[src/rtl/pipe_hazard_ctrl_pkg.sv]
// rtl/pipe_hazard_ctrl_pkg.sv - shared state encodings for the pipeline stall/flush sequencer
package pipe_hazard_ctrl_pkg;

  localparam int CTRL_STATE_WIDTH = 2;

  typedef enum logic [CTRL_STATE_WIDTH-1:0] {
    CTRL_IDLE        = 2'd0,
    CTRL_DIV_WAIT    = 2'd1,
    CTRL_FENCE_DRAIN = 2'd2,
    CTRL_WFI_SLEEP   = 2'd3
  } ctrl_state_e;

endpackage

[src/rtl/pipe_hazard_ctrl.sv]
// rtl/pipe_hazard_ctrl.sv - central stall/flush sequencer for the 5-stage core
module pipe_hazard_ctrl
  import pipe_hazard_ctrl_pkg::*;
#(
  parameter int RF_AW = 5
) (
  input  logic             clk,
  input  logic             rst_n,
  input  logic             id_valid,
  input  logic [RF_AW-1:0] id_rf_raddr1,
  input  logic [RF_AW-1:0] id_rf_raddr2,
  input  logic             id_is_fence_inst,
  input  logic             id_fence_tp,
  input  logic             id_is_wfi_inst,
  input  logic             ex_valid,
  input  logic             ex_is_load,
  input  logic             ex_req_rf,
  input  logic [RF_AW-1:0] ex_rd_addr,
  input  logic             ex_is_div,
  input  logic             div_done,
  input  logic             bju_taken,
  input  logic             mem_valid,
  input  logic             mem_busy,
  input  logic             irq_pending,
  input  logic             trap_req,
  output logic             ld_risk,
  output logic             if_stall,
  output logic             id_stall,
  output logic             ex_stall,
  output logic             mem_stall,
  output logic             if_flush,
  output logic             id_flush,
  output logic             ex_flush,
  output logic             div_start,
  output logic             div_kill,
  output logic             refetch,
  output logic             sleeping,
  output logic [CTRL_STATE_WIDTH-1:0] ctrl_state
);

  ctrl_state_e state_q, state_d;
  logic        div_done_q, div_done_d;
  logic        fence_hit;

  assign ld_risk = id_valid & ex_valid & ex_is_load & ex_req_rf & (ex_rd_addr != '0) &
                   ((ex_rd_addr == id_rf_raddr1) | (ex_rd_addr == id_rf_raddr2));

  assign fence_hit  = (state_q == CTRL_FENCE_DRAIN) |
                      ((state_q == CTRL_IDLE) & id_valid & id_is_fence_inst);
  assign ctrl_state = state_q;
  assign sleeping   = (state_q == CTRL_WFI_SLEEP);

  always_ff @(posedge clk or negedge rst_n) begin
    if (!rst_n) begin
      state_q    <= CTRL_IDLE;
      div_done_q <= 1'b0;
    end else begin
      state_q    <= state_d;
      div_done_q <= div_done_d;
    end
  end

  always_comb begin
    state_d    = state_q;
    div_done_d = 1'b0;
    if_stall   = 1'b0;
    id_stall   = 1'b0;
    ex_stall   = 1'b0;
    mem_stall  = 1'b0;
    if_flush   = 1'b0;
    id_flush   = 1'b0;
    ex_flush   = 1'b0;
    div_start  = 1'b0;
    div_kill   = 1'b0;
    refetch    = 1'b0;

    if (trap_req) begin
      if_flush = 1'b1;
      id_flush = 1'b1;
      ex_flush = 1'b1;
      div_kill = (state_q == CTRL_DIV_WAIT);
      state_d  = CTRL_IDLE;
    end else if (mem_busy) begin
      if_stall  = 1'b1;
      id_stall  = 1'b1;
      ex_stall  = 1'b1;
      mem_stall = 1'b1;
      // A divider result landing under a bus stall must survive until the bus frees up.
      div_done_d = (state_q == CTRL_DIV_WAIT) & (div_done | div_done_q);
    end else if (state_q == CTRL_DIV_WAIT) begin
      if (div_done | div_done_q) begin
        state_d = CTRL_IDLE;
      end else begin
        if_stall = 1'b1;
        id_stall = 1'b1;
        ex_stall = 1'b1;
        ex_flush = 1'b1;
      end
    end else if ((state_q == CTRL_IDLE) & ex_valid & ex_is_div) begin
      div_start = 1'b1;
      if_stall  = 1'b1;
      id_stall  = 1'b1;
      ex_stall  = 1'b1;
      ex_flush  = 1'b1;
      state_d   = CTRL_DIV_WAIT;
    end else if (bju_taken) begin
      // The fence/wfi waiting in ID is wrong-path once flushed, so drop back to IDLE.
      if_flush = 1'b1;
      id_flush = 1'b1;
      state_d  = CTRL_IDLE;
    end else if (ld_risk) begin
      if_stall = 1'b1;
      id_stall = 1'b1;
      id_flush = 1'b1;
    end else if (fence_hit) begin
      if (ex_valid | mem_valid) begin
        if_stall = 1'b1;
        id_stall = 1'b1;
        id_flush = 1'b1;
        state_d  = CTRL_FENCE_DRAIN;
      end else begin
        refetch  = id_fence_tp;
        if_flush = id_fence_tp;
        state_d  = CTRL_IDLE;
      end
    end else if ((state_q == CTRL_IDLE) & id_valid & id_is_wfi_inst) begin
      if_stall = 1'b1;
      id_stall = 1'b1;
      id_flush = 1'b1;
      state_d  = CTRL_WFI_SLEEP;
    end else if (state_q == CTRL_WFI_SLEEP) begin
      if (irq_pending) begin
        state_d = CTRL_IDLE;
      end else begin
        if_stall = 1'b1;
        id_stall = 1'b1;
        id_flush = 1'b1;
      end
    end
  end

endmodule

[config.mk]
export PLATFORM = asap7
export DESIGN_NAME = pipe_hazard_ctrl
export DESIGN_NICKNAME = d
export VERILOG_FILES = /design/src/rtl/pipe_hazard_ctrl_pkg.sv /design/src/rtl/pipe_hazard_ctrl.sv
export SDC_FILE = /design/constraint.sdc
export NUM_CORES = 1
export LEC_CHECK = 0
export BUFFER_PORTS_ARGS = -buffer_cell BUFx2_ASAP7_75t_R
export CAP_MARGIN = 20
export CORE_MARGIN = 1.2
export CORE_UTILIZATION = 42
export CORNER = BC
export DETAILED_ROUTE_END_ITERATION = 10
export PLACE_DENSITY = 0.77
export REMOVE_ABC_BUFFERS = 1
export SYNTH_ARGS = -nofsm -noshare
export SYNTH_HDL_FRONTEND = slang
export SYNTH_SLANG_ARGS = --single-unit
[constraint.sdc]
# times in ps, capacitances in fF
create_clock -name clk -period 400 [get_ports clk]
set_input_delay 120 -clock clk [delete_from_list [all_inputs] [get_ports clk]]
set_output_delay 120 -clock clk [all_outputs]
set_load 2 [all_outputs]
# Word-level counts from Yosys, hierarchy flattened
# Cells that the tools add are included.
[classes] bitwise=15 eq_ne=8 n_reduce_logical=5 n_mux=56
[ops] operator="1-bit two-way mux" n=44
[ops] operator="2-bit two-way mux" n=12
[ops] operator="7-bit nonzero test" n=2
[ops] operator="1-bit bitwise AND" n=11
[ops] operator="5-bit equality test" n=2
[ops] operator="5-bit by 3-bit != test with 1-bit output (second input constant)" n=1
[ops] operator="5-bit AND reduction" n=1
[ops] operator="5-bit nonzero test" n=1
[ops] operator="2-bit equality test (second input constant)" n=2
[ops] operator="1-bit OR" n=4
[ops] operator="3-bit by 2-bit != test with 1-bit output (second input constant)" n=1
[ops] operator="2-bit by 1-bit equality test with 1-bit output (second input constant)" n=1
[ops] operator="2-bit zero test" n=1
[ops] operator="2-bit by 1-bit != test with 1-bit output (second input constant)" n=1
[word_totals] regBits=3 output_inout_bits=14 elab_cells=86

# Logic depth before layout (Yosys ltp)
# Gate-level depths: netlist of run 1.
[logic_depth] word_depth=11 depth_mapped=7 ltp_nobuf=5

# Worst setup path after synthesis of run 1
# No wires, ideal clock.
[synth_timing] path_kind="input to output" start="in ex_rd_addr[1]" end="out if_stall" arrival_ps=257.3 n_path_buf=2 setup_slack_ps=22.7 cell_stages=7 cell_sequence="OR5x1 AND5x1 OA21x2 BUFx6f OR4x2 AND2x2 BUFx2"
[synth_between] elab_chain_cells=9 word_cells_on_any_way=12
[synth_rtl] element="start, declared" line_no="pipe_hazard_ctrl.sv:18" text="input logic [RF_AW-1:0] ex_rd_addr,"
[synth_rtl] element="5-bit equality test / 5-bit nonzero test (equally long branches)" line_no="pipe_hazard_ctrl.sv:46, pipe_hazard_ctrl.sv:45"
[synth_rtl] element="1-bit OR / 1-bit bitwise AND (equally long branches)" line_no="pipe_hazard_ctrl.sv:46, pipe_hazard_ctrl.sv:45"
[synth_rtl] element="1-bit bitwise AND *" line_no="pipe_hazard_ctrl.sv:45" text="assign ld_risk = id_valid & ex_valid & ex_is_load & ex_req_rf & (ex_rd_addr != '0) &"
[synth_rtl] element="via ld_risk" line_no="pipe_hazard_ctrl.sv:26" text="output logic ld_risk,"
[synth_rtl] element="1-bit two-way mux * (6 in series)"
[synth_rtl] element="end, declared" line_no="pipe_hazard_ctrl.sv:27" text="output logic if_stall,"
# Mark *: on every way through the listed nets, which the timed path passes. The rest lies on a longest branch.

# Worst setup path in the final report of run 1
[layout_timing] start="in ex_valid" end="out id_stall"
[layout_between] elab_chain_cells=11 word_cells_on_any_way=16
[layout_rtl] element="start, declared" line_no="pipe_hazard_ctrl.sv:15" text="input logic ex_valid,"
[layout_rtl] element="1-bit bitwise AND (5 in series)" line_no="pipe_hazard_ctrl.sv:45"
[layout_rtl] element="1-bit two-way mux" line_no="pipe_hazard_ctrl.sv:111" text="end else if (ld_risk) begin"
[layout_rtl] element="1-bit two-way mux" line_no="pipe_hazard_ctrl.sv:106" text="end else if (bju_taken) begin"
[layout_rtl] element="1-bit two-way mux *" line_no="pipe_hazard_ctrl.sv:99" text="end else if ((state_q == CTRL_IDLE) & ex_valid & ex_is_div) begin"
[layout_rtl] element="1-bit two-way mux *" line_no="pipe_hazard_ctrl.sv:90" text="end else if (state_q == CTRL_DIV_WAIT) begin"
[layout_rtl] element="1-bit two-way mux *" line_no="pipe_hazard_ctrl.sv:83" text="end else if (mem_busy) begin"
[layout_rtl] element="1-bit two-way mux *" line_no="pipe_hazard_ctrl.sv:77" text="if (trap_req) begin"
[layout_rtl] element="end, declared" line_no="pipe_hazard_ctrl.sv:28" text="output logic id_stall,"
# Mark *: on every way between the ends. The rest lies on a longest branch, timed or not.

==> results of run 1 <==
## final cells by class
class,instances,share of cell area (%)
flip-flops and latches,3,8.263
inverters,6,2.754
clock buffers,4,2.119
well taps,34,7.203
repair buffers,46,24.58
tie cells,3,0.9534
multi-input cells,66,54.13
## routing by layer
layer / vias up / global-route usage [%]
M6: 0 / 0
M4: 30 / 2.457
M1: 380 / -
M3: 64 / 12.03
M7: - / 0
M5: 0 / 4.121
M2: 454 / 11.26
## synthesized netlist by cell type (3+ instances only)
| master | count |
|---|---|
| AND4x2 | 3 |
| OR3x1 | 3 |
| INVx1 | 4 |
| AND3x1 | 5 |
| OA211x2 | 3 |
| AND5x1 | 4 |
| AO21x1 | 4 |
| XNOR2x2 | 10 |
| AND2x2 | 3 |
| NOR2x1 | 7 |
| DFFASRHQNx1 | 3 |
| OA21x2 | 4 |
| OR2x2 | 5 |
## logic make-up after synthesis
family / count (synthesis) / synth area share, %
other: 1 / 0.4539
buffers and inverters: 10 / 10.44
AO/OA/AOI/OAI: 16 / 18.76
AND/OR/NAND/NOR: 40 / 41.91
flip-flops: 3 / 11.80
XOR/XNOR: 10 / 16.64
## how the worst min path moves through the flow
stage               startpoint  depth (start not counted)          to
floorplan           div_done_q                          2  div_done_q
global placement    div_done_q                          2  div_done_q
detailed placement  div_done_q                          2  div_done_q
CTS                 div_done_q                          2  div_done_q
global route        div_done_q                          2  div_done_q
finish              div_done_q                          2  div_done_q
## worst max-delay path, delay by kind of cell
| family | cells | cell delay (ps) |
|---|---|---|
| simple gates | 4 | 88 |
| compound gates | 1 | 27 |
| buf+inv | 2 | 30 |
## state kept, by name, indices dropped and copies added, names as in the netlist
register    flops
ctrl_state      2
div_done_q      1
## power groups by stage
| stage | Clock, mW | Combinational, mW | Sequential [mW] |
|---|---|---|---|
| floorplan | 0 | 0.0364 | 0.0126 |
| global placement | 0 | 0.0537 | 0.0128 |
| detailed placement | 0 | 0.0541 | 0.0129 |
| CTS | 0.0192 | 0.0542 | 0.0128 |
| global route | 0.0207 | 0.0565 | 0.0130 |
| finish | 0.0192 | 0.0538 | 0.0127 |
## per-stage QoR
step	util (%)	worst slack, ps
6_report	63.83	14.70
5_1_grt	63.83	11.29
4_1_cts	63.83	14.76
3_5_place_dp	62.47	15.10
3_3_place_gp	62.47	16.41
2_1_floorplan	-	40.49
==> flow_summary.yaml, run 1 <==
logic_synthesis:
  ys_ff_latch: 3
  yosysTopAreaCell: "XNOR2x2"
  synth.area.top_cells: "XNOR2x2, DFFASRHQNx1, NOR2x1"
  synthCells: 80
  async_flop_share_pct: 100.0
  synth-main-ff-cell: "DFFASRHQNx1"
  syn_avg_cell_area_sq_um: 0.1205
  synth.top_cell.area_share_pct: 16.64
  synth_warnings: 1
  syn-cell-area_sq_um: 9.637
  yosys.cell_types.count: 33
  seq_area_frac_synth_pct: 11.80
routing:
  drt-m2-wl_um: 81
  vias: 928
  ant_nets: 0
  drc: 0
  totalWireLength_um: 246
  m4WireLength_um: 22
  wl_per_cell_um: 1.519
  dr.max_layer_used: "M5"
  drt_iter0_drc: 30
  dr.pass1.iters: 2
  m3_length_um: 116
  routed_via_density: 5.728
cells_and_area:
  multi_input_area_sq_um: 7.450
  layout_common_cells: "BUFx2, XNOR2x2, NOR2x1"
  fillCellCount: 137
  fin_nets: 160
  regArea_sq_um: 1.137
  area_growth_pct: 42.82
  drive_gt1_share_pct: 67.19
  design_area_sq_um: 13.76
  finalNonFillerCells: 162
  diodes: 0
  final_common_cell: "BUFx2"
worst_setup_path:
  arrival_ps: 265
  crit_path_end: "id_stall"
  cp_slowest_cell: "OR4x2"
  crit_path_end_kind: "output port"
  startpoint: "ex_valid"
  cp.required_ps: 280
  timing.rr.start: "ctrl_state[0]"
  r2r_setup_slack_ps: 198
  path_class: "input pin to output port"
  slowest_delay_ps: 31
  critPathLaunchType: "input pin"
  crit_top_cell: "BUFx2"
  crit_chain: "BUFx2 -> OR2x2 -> OA211x2 -> OR3x1 -> OR4x2 -> AND2x2 -> BUFx2"
  reg2regPathDepth: 5
  regToRegEndpoint: "ctrl_state[1]"
  critical_path.max_fanout: 4
clock_tree:
  root_buffer: "BUFx2"
  cts-buffers-inserted: 3
  cts_setup_buffers: 0
  cts_max_level: 1
  cts_tree: "built"
  clkSinkCount: 3
  hold_buffers: 0
  post_cts_resized: 0
  path_clk_slew_ps: 7
  clk_path_buf_depth: 2
  clkLatencyLatePin_ps: 25
sta:
  whs_ps: 50.10
  fmax_ghz: 2.595
  tightestPinTransition_ps: 70.93
  skew_ps: 0.9757
  tns_ps: 0
  finalHoldViolCount: 0
  grt_setup_unrepaired: "false"
  fin_crit_ps: 385.3
  setup_violations: 0
  final.period_utilization_pct: 96.32
  slew_headroom_pct: 77.83
  final_max_slew_viol_count: 0
flow_run:
  max_cap_viol_count: 0
die:
  boundaryPins: 45
  die-area_sq_um: 51.70
  coreArea_sq_um: 21.56
  die_h_um: 7.190
  initial_core_util_pct: 44.69
  die_w_um: 7.190
  rows: 17
power:
  seq_power_share_pct: 14.8
  combPwrFrac_pct: 62.8
  clkPwrFrac_pct: 22.4
  power.total_uw: 85.70
  p_per_area_nw_per_um2: 6226
  ir_drop_mv: 2.143
  total_leakage_power_nw: 8.998
  power.switching_uw: 33.09
  internal-power_uw: 52.60
  switching_share_pct: 38.61
status:
  outcome: "finished, final reports clean"
placement:
  placed_area_sq_um: 13.47
  dp_hpwl_um: 227.1
  dp_cells: 158
  port_buffers: 44
  gp_congestion: 0.5190
min_path:
  hold_class: "flip-flop to flip-flop"
grt:
  grt_pass1_vias: 1002
  overflow: 0
  grt_pass1_wl_um: 401
  grt_max_degree: 11
  grt.total_usage_pct: 6.086
Power figures use the tool's default switching activity.
==> inputs of run 2 (changes only) <==
- CORE_UTILIZATION: 42 -> 45
- PLACE_DENSITY: 0.77 -> 0.81
==> flow_summary.yaml, run 2 (synthesized netlist as in run 1, its figures left out) <==
cells_and_area:
  fin_nets: 159
  largest_reg_flops: 2
  finalNonFillerCells: 159
  layout_common_cells: "BUFx2, XNOR2x2, NOR2x1"
  fillCellCount: 119
  final_common_cell: "BUFx2"
  drive_gt1_share_pct: 66.93
  diodes: 0
  area_growth_pct: 41.31
grt:
  grt.total_usage_pct: 6.017
  overflow: 0
  grt_pass1_wl_um: 388
  grt_max_degree: 11
  grt_pass1_vias: 967
placement:
  gp_congestion: 0.5282
  port_buffers: 44
  dp_hpwl_um: 214
  dp_cells: 155
sta:
  fin_crit_ps: 389.1
  slew_headroom_pct: 77.53
  skew_ps: 0.7185
  setup_violations: 0
  final.period_utilization_pct: 97.28
  grt_setup_unrepaired: "false"
  tns_ps: 0
  finalHoldViolCount: 0
  tightestPinTransition_ps: 71.91
  final_max_slew_viol_count: 0
  fmax_ghz: 2.570
power:
  total_leakage_power_nw: 8.895
  p_per_area_nw_per_um2: 6259
  ir_drop_mv: 2.519
clock_tree:
  clkLatencyLatePin_ps: 25
  clk_path_buf_depth: 2
  cts-buffers-inserted: 3
  hold_buffers: 0
  cts_tree: "built"
  clkSinkCount: 3
  cts_max_level: 1
  cts_setup_buffers: 0
  root_buffer: "BUFx2"
  path_clk_slew_ps: 7
  post_cts_resized: 0
routing:
  routed_via_density: 5.862
  drt_iter0_drc: 21
  ant_nets: 0
  wl_per_cell_um: 1.484
  drc: 0
  dr.pass1.iters: 2
  totalWireLength_um: 236
  vias: 932
worst_setup_path:
  critPathLaunchType: "input pin"
  path_class: "input pin to output port"
  critPathBufInv: 2
  crit_family: "simple AND/OR/NAND/NOR gates"
  slowest_delay_ps: 33
  timing.rr.start: "ctrl_state[0]"
  crit_chain: "BUFx2 -> OR5x1 -> AND5x1 -> OA21x2 -> OR4x2 -> AND2x2 -> BUFx2"
  r2r_setup_slack_ps: 197
  arrival_ps: 269
  crit_top_cell: "BUFx2"
  regToRegEndpoint: "ctrl_state[1]"
  startpoint: "ex_rd_addr[1]"
  cp.required_ps: 280
  cp_slowest_cell: "OR5x1"
  critical_path.max_fanout: 7
  reg2regPathDepth: 5
  crit_path_end_kind: "output port"
die:
  die-area_sq_um: 49.38
  initial_core_util_pct: 49.18
  rows: 16
  coreArea_sq_um: 19.60
  boundaryPins: 45
  die_w_um: 7.027
  die_h_um: 7.027
min_path:
  hold_class: "flip-flop to flip-flop"
  holdPathStages: 2
  holdPathEnd: "div_done_q"
  hold_start: "div_done_q"
status:
  outcome: "finished, final reports clean"
flow_run:
  max_cap_viol_count: 0
-- run 2: stage by stage --
step,cell area [sq um],setup WS [ps],hold slack [ps],util (%),power (mW)
floorplan,9.098,40.49,47.48,-,0.04900
global placement,13.33,13.58,49.73,68.01,0.06642
detailed placement,13.33,11.22,50.30,68.01,0.06682
CTS,13.62,10.90,50.79,69.49,0.08577
global route,13.62,7.174,51.55,69.49,0.08866
finish,13.62,10.88,50.53,69.49,0.08524
-- run 2: per-layer routing --
metal / up-vias / wire [um] / GRT usage, %
M1: 378 / - / -
M2: 461 / 77 / 11.11
M3: 63 / 108 / 11.51
M4: 30 / 26 / 3.196
M5: 0 / 23 / 3.883
M6: 0 / 0 / 0
M7: - / 0 / 0
-- run 2: worst max path at each step --
stage	cells past startpoint	slack, ps	to
floorplan	5	40	id_stall
global placement	7	14	id_stall
detailed placement	7	11	id_stall
CTS	7	11	id_stall
global route	7	7	id_stall
finish	7	11	id_stall
-- run 2: cell type report --
| cell class | instances | area (sq um) | share of cell area, % |
|---|---|---|---|
| Tie cell | 3 | 0.1312 | 0.9636 |
| Inverter | 6 | 0.3791 | 2.784 |
| Sequential cell | 3 | 1.137 | 8.351 |
| Tap cell | 32 | 0.9331 | 6.852 |
| Timing Repair Buffer | 45 | 3.295 | 24.20 |
| Clock buffer | 4 | 0.2916 | 2.141 |
| Multi-Input combinational cell | 66 | 7.450 | 54.71 |
-- run 2: worst min-delay path: stages, from the launching register on --
cell and delay, ps:
DFFASRHQNx1 41, NAND2x1 7, AND4x2 13
-- run 2: power by group --
| part | internal (mW) | total [mW] | leakage, nW | switching (mW) |
|---|---|---|---|---|
| Clock | 0.0130 | 0.0188 | 0.174 | 0.00578 |
| Sequential | 0.00905 | 0.0127 | 0.313 | 0.00367 |
| Combinational | 0.0305 | 0.0537 | 8.41 | 0.0232 |
==> inputs of run 3 (changes only) <==
- ABC_AREA: unset -> 1
- CORE_UTILIZATION: 45 -> 46
- PLACE_DENSITY: 0.81 -> 0.8
==> flow_summary.yaml, run 3 <==
status:
  outcome: "finished, final reports clean"
min_path:
  hold_class: "flip-flop to flip-flop"
logic_synthesis:
  syn-cell-area_sq_um: 10.92
  synth.area.top_cells: "NOR2x1, XOR2x2, DFFASRHQNx1"
  seq_area_frac_synth_pct: 10.41
  synth.top_cell.area_share_pct: 14.42
  synth_warnings: 1
  yosysTopAreaCell: "NOR2x1"
  synth-main-ff-cell: "DFFASRHQNx1"
  synthCells: 101
  async_flop_share_pct: 100.0
  yosys.cell_count.top_type: "NOR2x1"
  ys_ff_latch: 3
  synth_commonest_cells: "NOR2x1, INVx1, XOR2x2"
  yosys.cell_types.count: 28
  syn_avg_cell_area_sq_um: 0.1081
clock_tree:
  root_buffer: "BUFx2"
  cts_tree: "built"
  path_clk_slew_ps: 7
  clkSinkCount: 3
  cts-buffers-inserted: 3
  post_cts_resized: 0
  hold_buffers: 0
  cts_setup_buffers: 0
  cts_max_level: 1
  clk_path_buf_depth: 2
  clkLatencyLatePin_ps: 25
cells_and_area:
  area_growth_pct: 39.92
  layout_common_cells: "BUFx2, NOR2x1, INVx1"
  finalNonFillerCells: 183
  drive_gt1_share_pct: 51.68
  fin_nets: 181
  regArea_sq_um: 1.137
  diodes: 0
  fillCellCount: 131
  multi_input_area_sq_um: 8.675
  final_common_cell: "BUFx2"
  largest_reg_flops: 2
worst_setup_path:
  crit_chain: "BUFx2 -> XOR2x2 -> NOR2x1 -> NAND2x1 -> NOR2x1 -> OAI21x1 -> NAND2x1 -> AOI21x1 -> OAI21x1 -> BUFx2"
  critPathLaunchType: "input pin"
  slowest_delay_ps: 25
  cp.required_ps: 280
  critical_path.max_fanout: 4
  crit_path_end_kind: "output port"
  path_class: "input pin to output port"
  arrival_ps: 259
  critPathBufInv: 2
  cp_slowest_cell: "XOR2x2"
  crit_family: "simple AND/OR/NAND/NOR gates"
power:
  clkPwrFrac_pct: 20.2
  switching_share_pct: 43.92
  ir_drop_mv: 1.549
  combPwrFrac_pct: 67.4
  total_leakage_power_nw: 9.490
  power.switching_uw: 40.19
  seq_power_share_pct: 12.4
  p_per_area_nw_per_um2: 5989
  internal-power_uw: 51.31
routing:
  totalWireLength_um: 244
  drt_iter0_drc: 2
  dr.pass1.iters: 2
  drc: 0
  wl_per_cell_um: 1.333
  routed_via_density: 5.388
  ant_nets: 0
  vias: 986
flow_run:
  max_cap_viol_count: 0
sta:
  slew_headroom_pct: 85.77
  grt_setup_unrepaired: "false"
  skew_ps: 0.8932
  fmax_ghz: 2.635
  tns_ps: 0
  tightestPinTransition_ps: 45.54
  final_max_slew_viol_count: 0
  fin_crit_ps: 379.5
  final.period_utilization_pct: 94.87
  setup_violations: 0
  finalHoldViolCount: 0
grt:
  overflow: 0
  grt_max_degree: 7
  grt.total_usage_pct: 5.748
  grt_pass1_vias: 1046
  grt_pass1_wl_um: 396
placement:
  gp_congestion: 0.4777
  dp_hpwl_um: 234.3
  dp_cells: 179
  port_buffers: 44
die:
  die_h_um: 7.272
  rows: 17
  boundaryPins: 45
  coreArea_sq_um: 22.06
  die-area_sq_um: 52.88
  initial_core_util_pct: 49.50
  die_w_um: 7.272
## run 3: changes by cell type after synthesis, sizes merged, moves of 5 or more
cell,change
AOI21,+5
INV,+12
NAND2,+9
NOR2,+12
OAI21,+5
XNOR2,-8
XOR2,+9
## run 3: worst paths after layout
check | start | end | slack, ps | cells after the start
setup reg to reg | ctrl_state[1] | ctrl_state[0] | 212 | 7
hold / removal | div_done_q | div_done_q | 53 | 3
max in group asynchronous | rst_n | div_done_q | 301 | 1
setup / recovery | ex_rd_addr[3] | if_stall | 21 | 10
hold reg to reg | div_done_q | div_done_q | 53 | 3
min in group asynchronous | rst_n | ctrl_state[0] | 88 | 1
## run 3: worst register-to-register path, stage delays in order, from the launching register on
cell and delay, ps:
DFFASRHQNx1 57, AND2x2 27, AND3x4 20, NOR2x2 10, AND2x2 19, OAI21x1 16
AND2x4 20, NOR2x2 6
## run 3: metal layers
layer / track usage, % / routed length [um]
M4: 1.705 / 21
M5: 3.167 / 24
M3: 11.99 / 113
M7: 0 / 0
M6: 0 / 0
M2: 11.17 / 85
## run 3: final cells by class
cell class / instances / share of cell area (%)
tie: 3 / 0.8588
sequential: 3 / 7.443
clock buffer: 4 / 1.908
multi-input combinational: 77 / 56.77
timing repair buffer: 44 / 20.99
inverter: 18 / 5.534
tap: 34 / 6.489
## run 3: power by group through the flow
stage | combinational (mW) | clock, mW | sequential (mW)
after floorplan | 0.0446 | 0 | 0.0113
after global placement | 0.0612 | 0 | 0.0115
after detailed placement | 0.0620 | 0 | 0.0115
after CTS | 0.0621 | 0.0186 | 0.0114
after global routing | 0.0648 | 0.0197 | 0.0115
final | 0.0617 | 0.0185 | 0.0114
## run 3: metrics by stage
step / hold slack (ps) / worst slack, ps / total power, mW / instance area (sq um) / utilization, %
floorplan: 49.32 / 53.33 / 0.05588 / 10.79 / -
global placement: 52.16 / 22.87 / 0.07276 / 14.99 / 67.94
detailed placement: 52.48 / 20.53 / 0.07346 / 14.99 / 67.94
CTS: 52.71 / 20.51 / 0.09209 / 15.28 / 69.27
global route: 54.93 / 14.28 / 0.09600 / 15.28 / 69.27
finish: 52.67 / 20.52 / 0.09151 / 15.28 / 69.27
## run 3: logic make-up (layout without fill, tap and decap cells)
kind of cell,count (synthesis),count (layout),share of synthesized area (%)
and+or+nand+nor,51,51,47.80
AOI/OAI and AO/OA,15,15,15.49
other,1,3,0.4005
xor gates and xnor gates,11,11,16.15
DFF,3,3,10.41
buffers and inverters,20,66,9.746
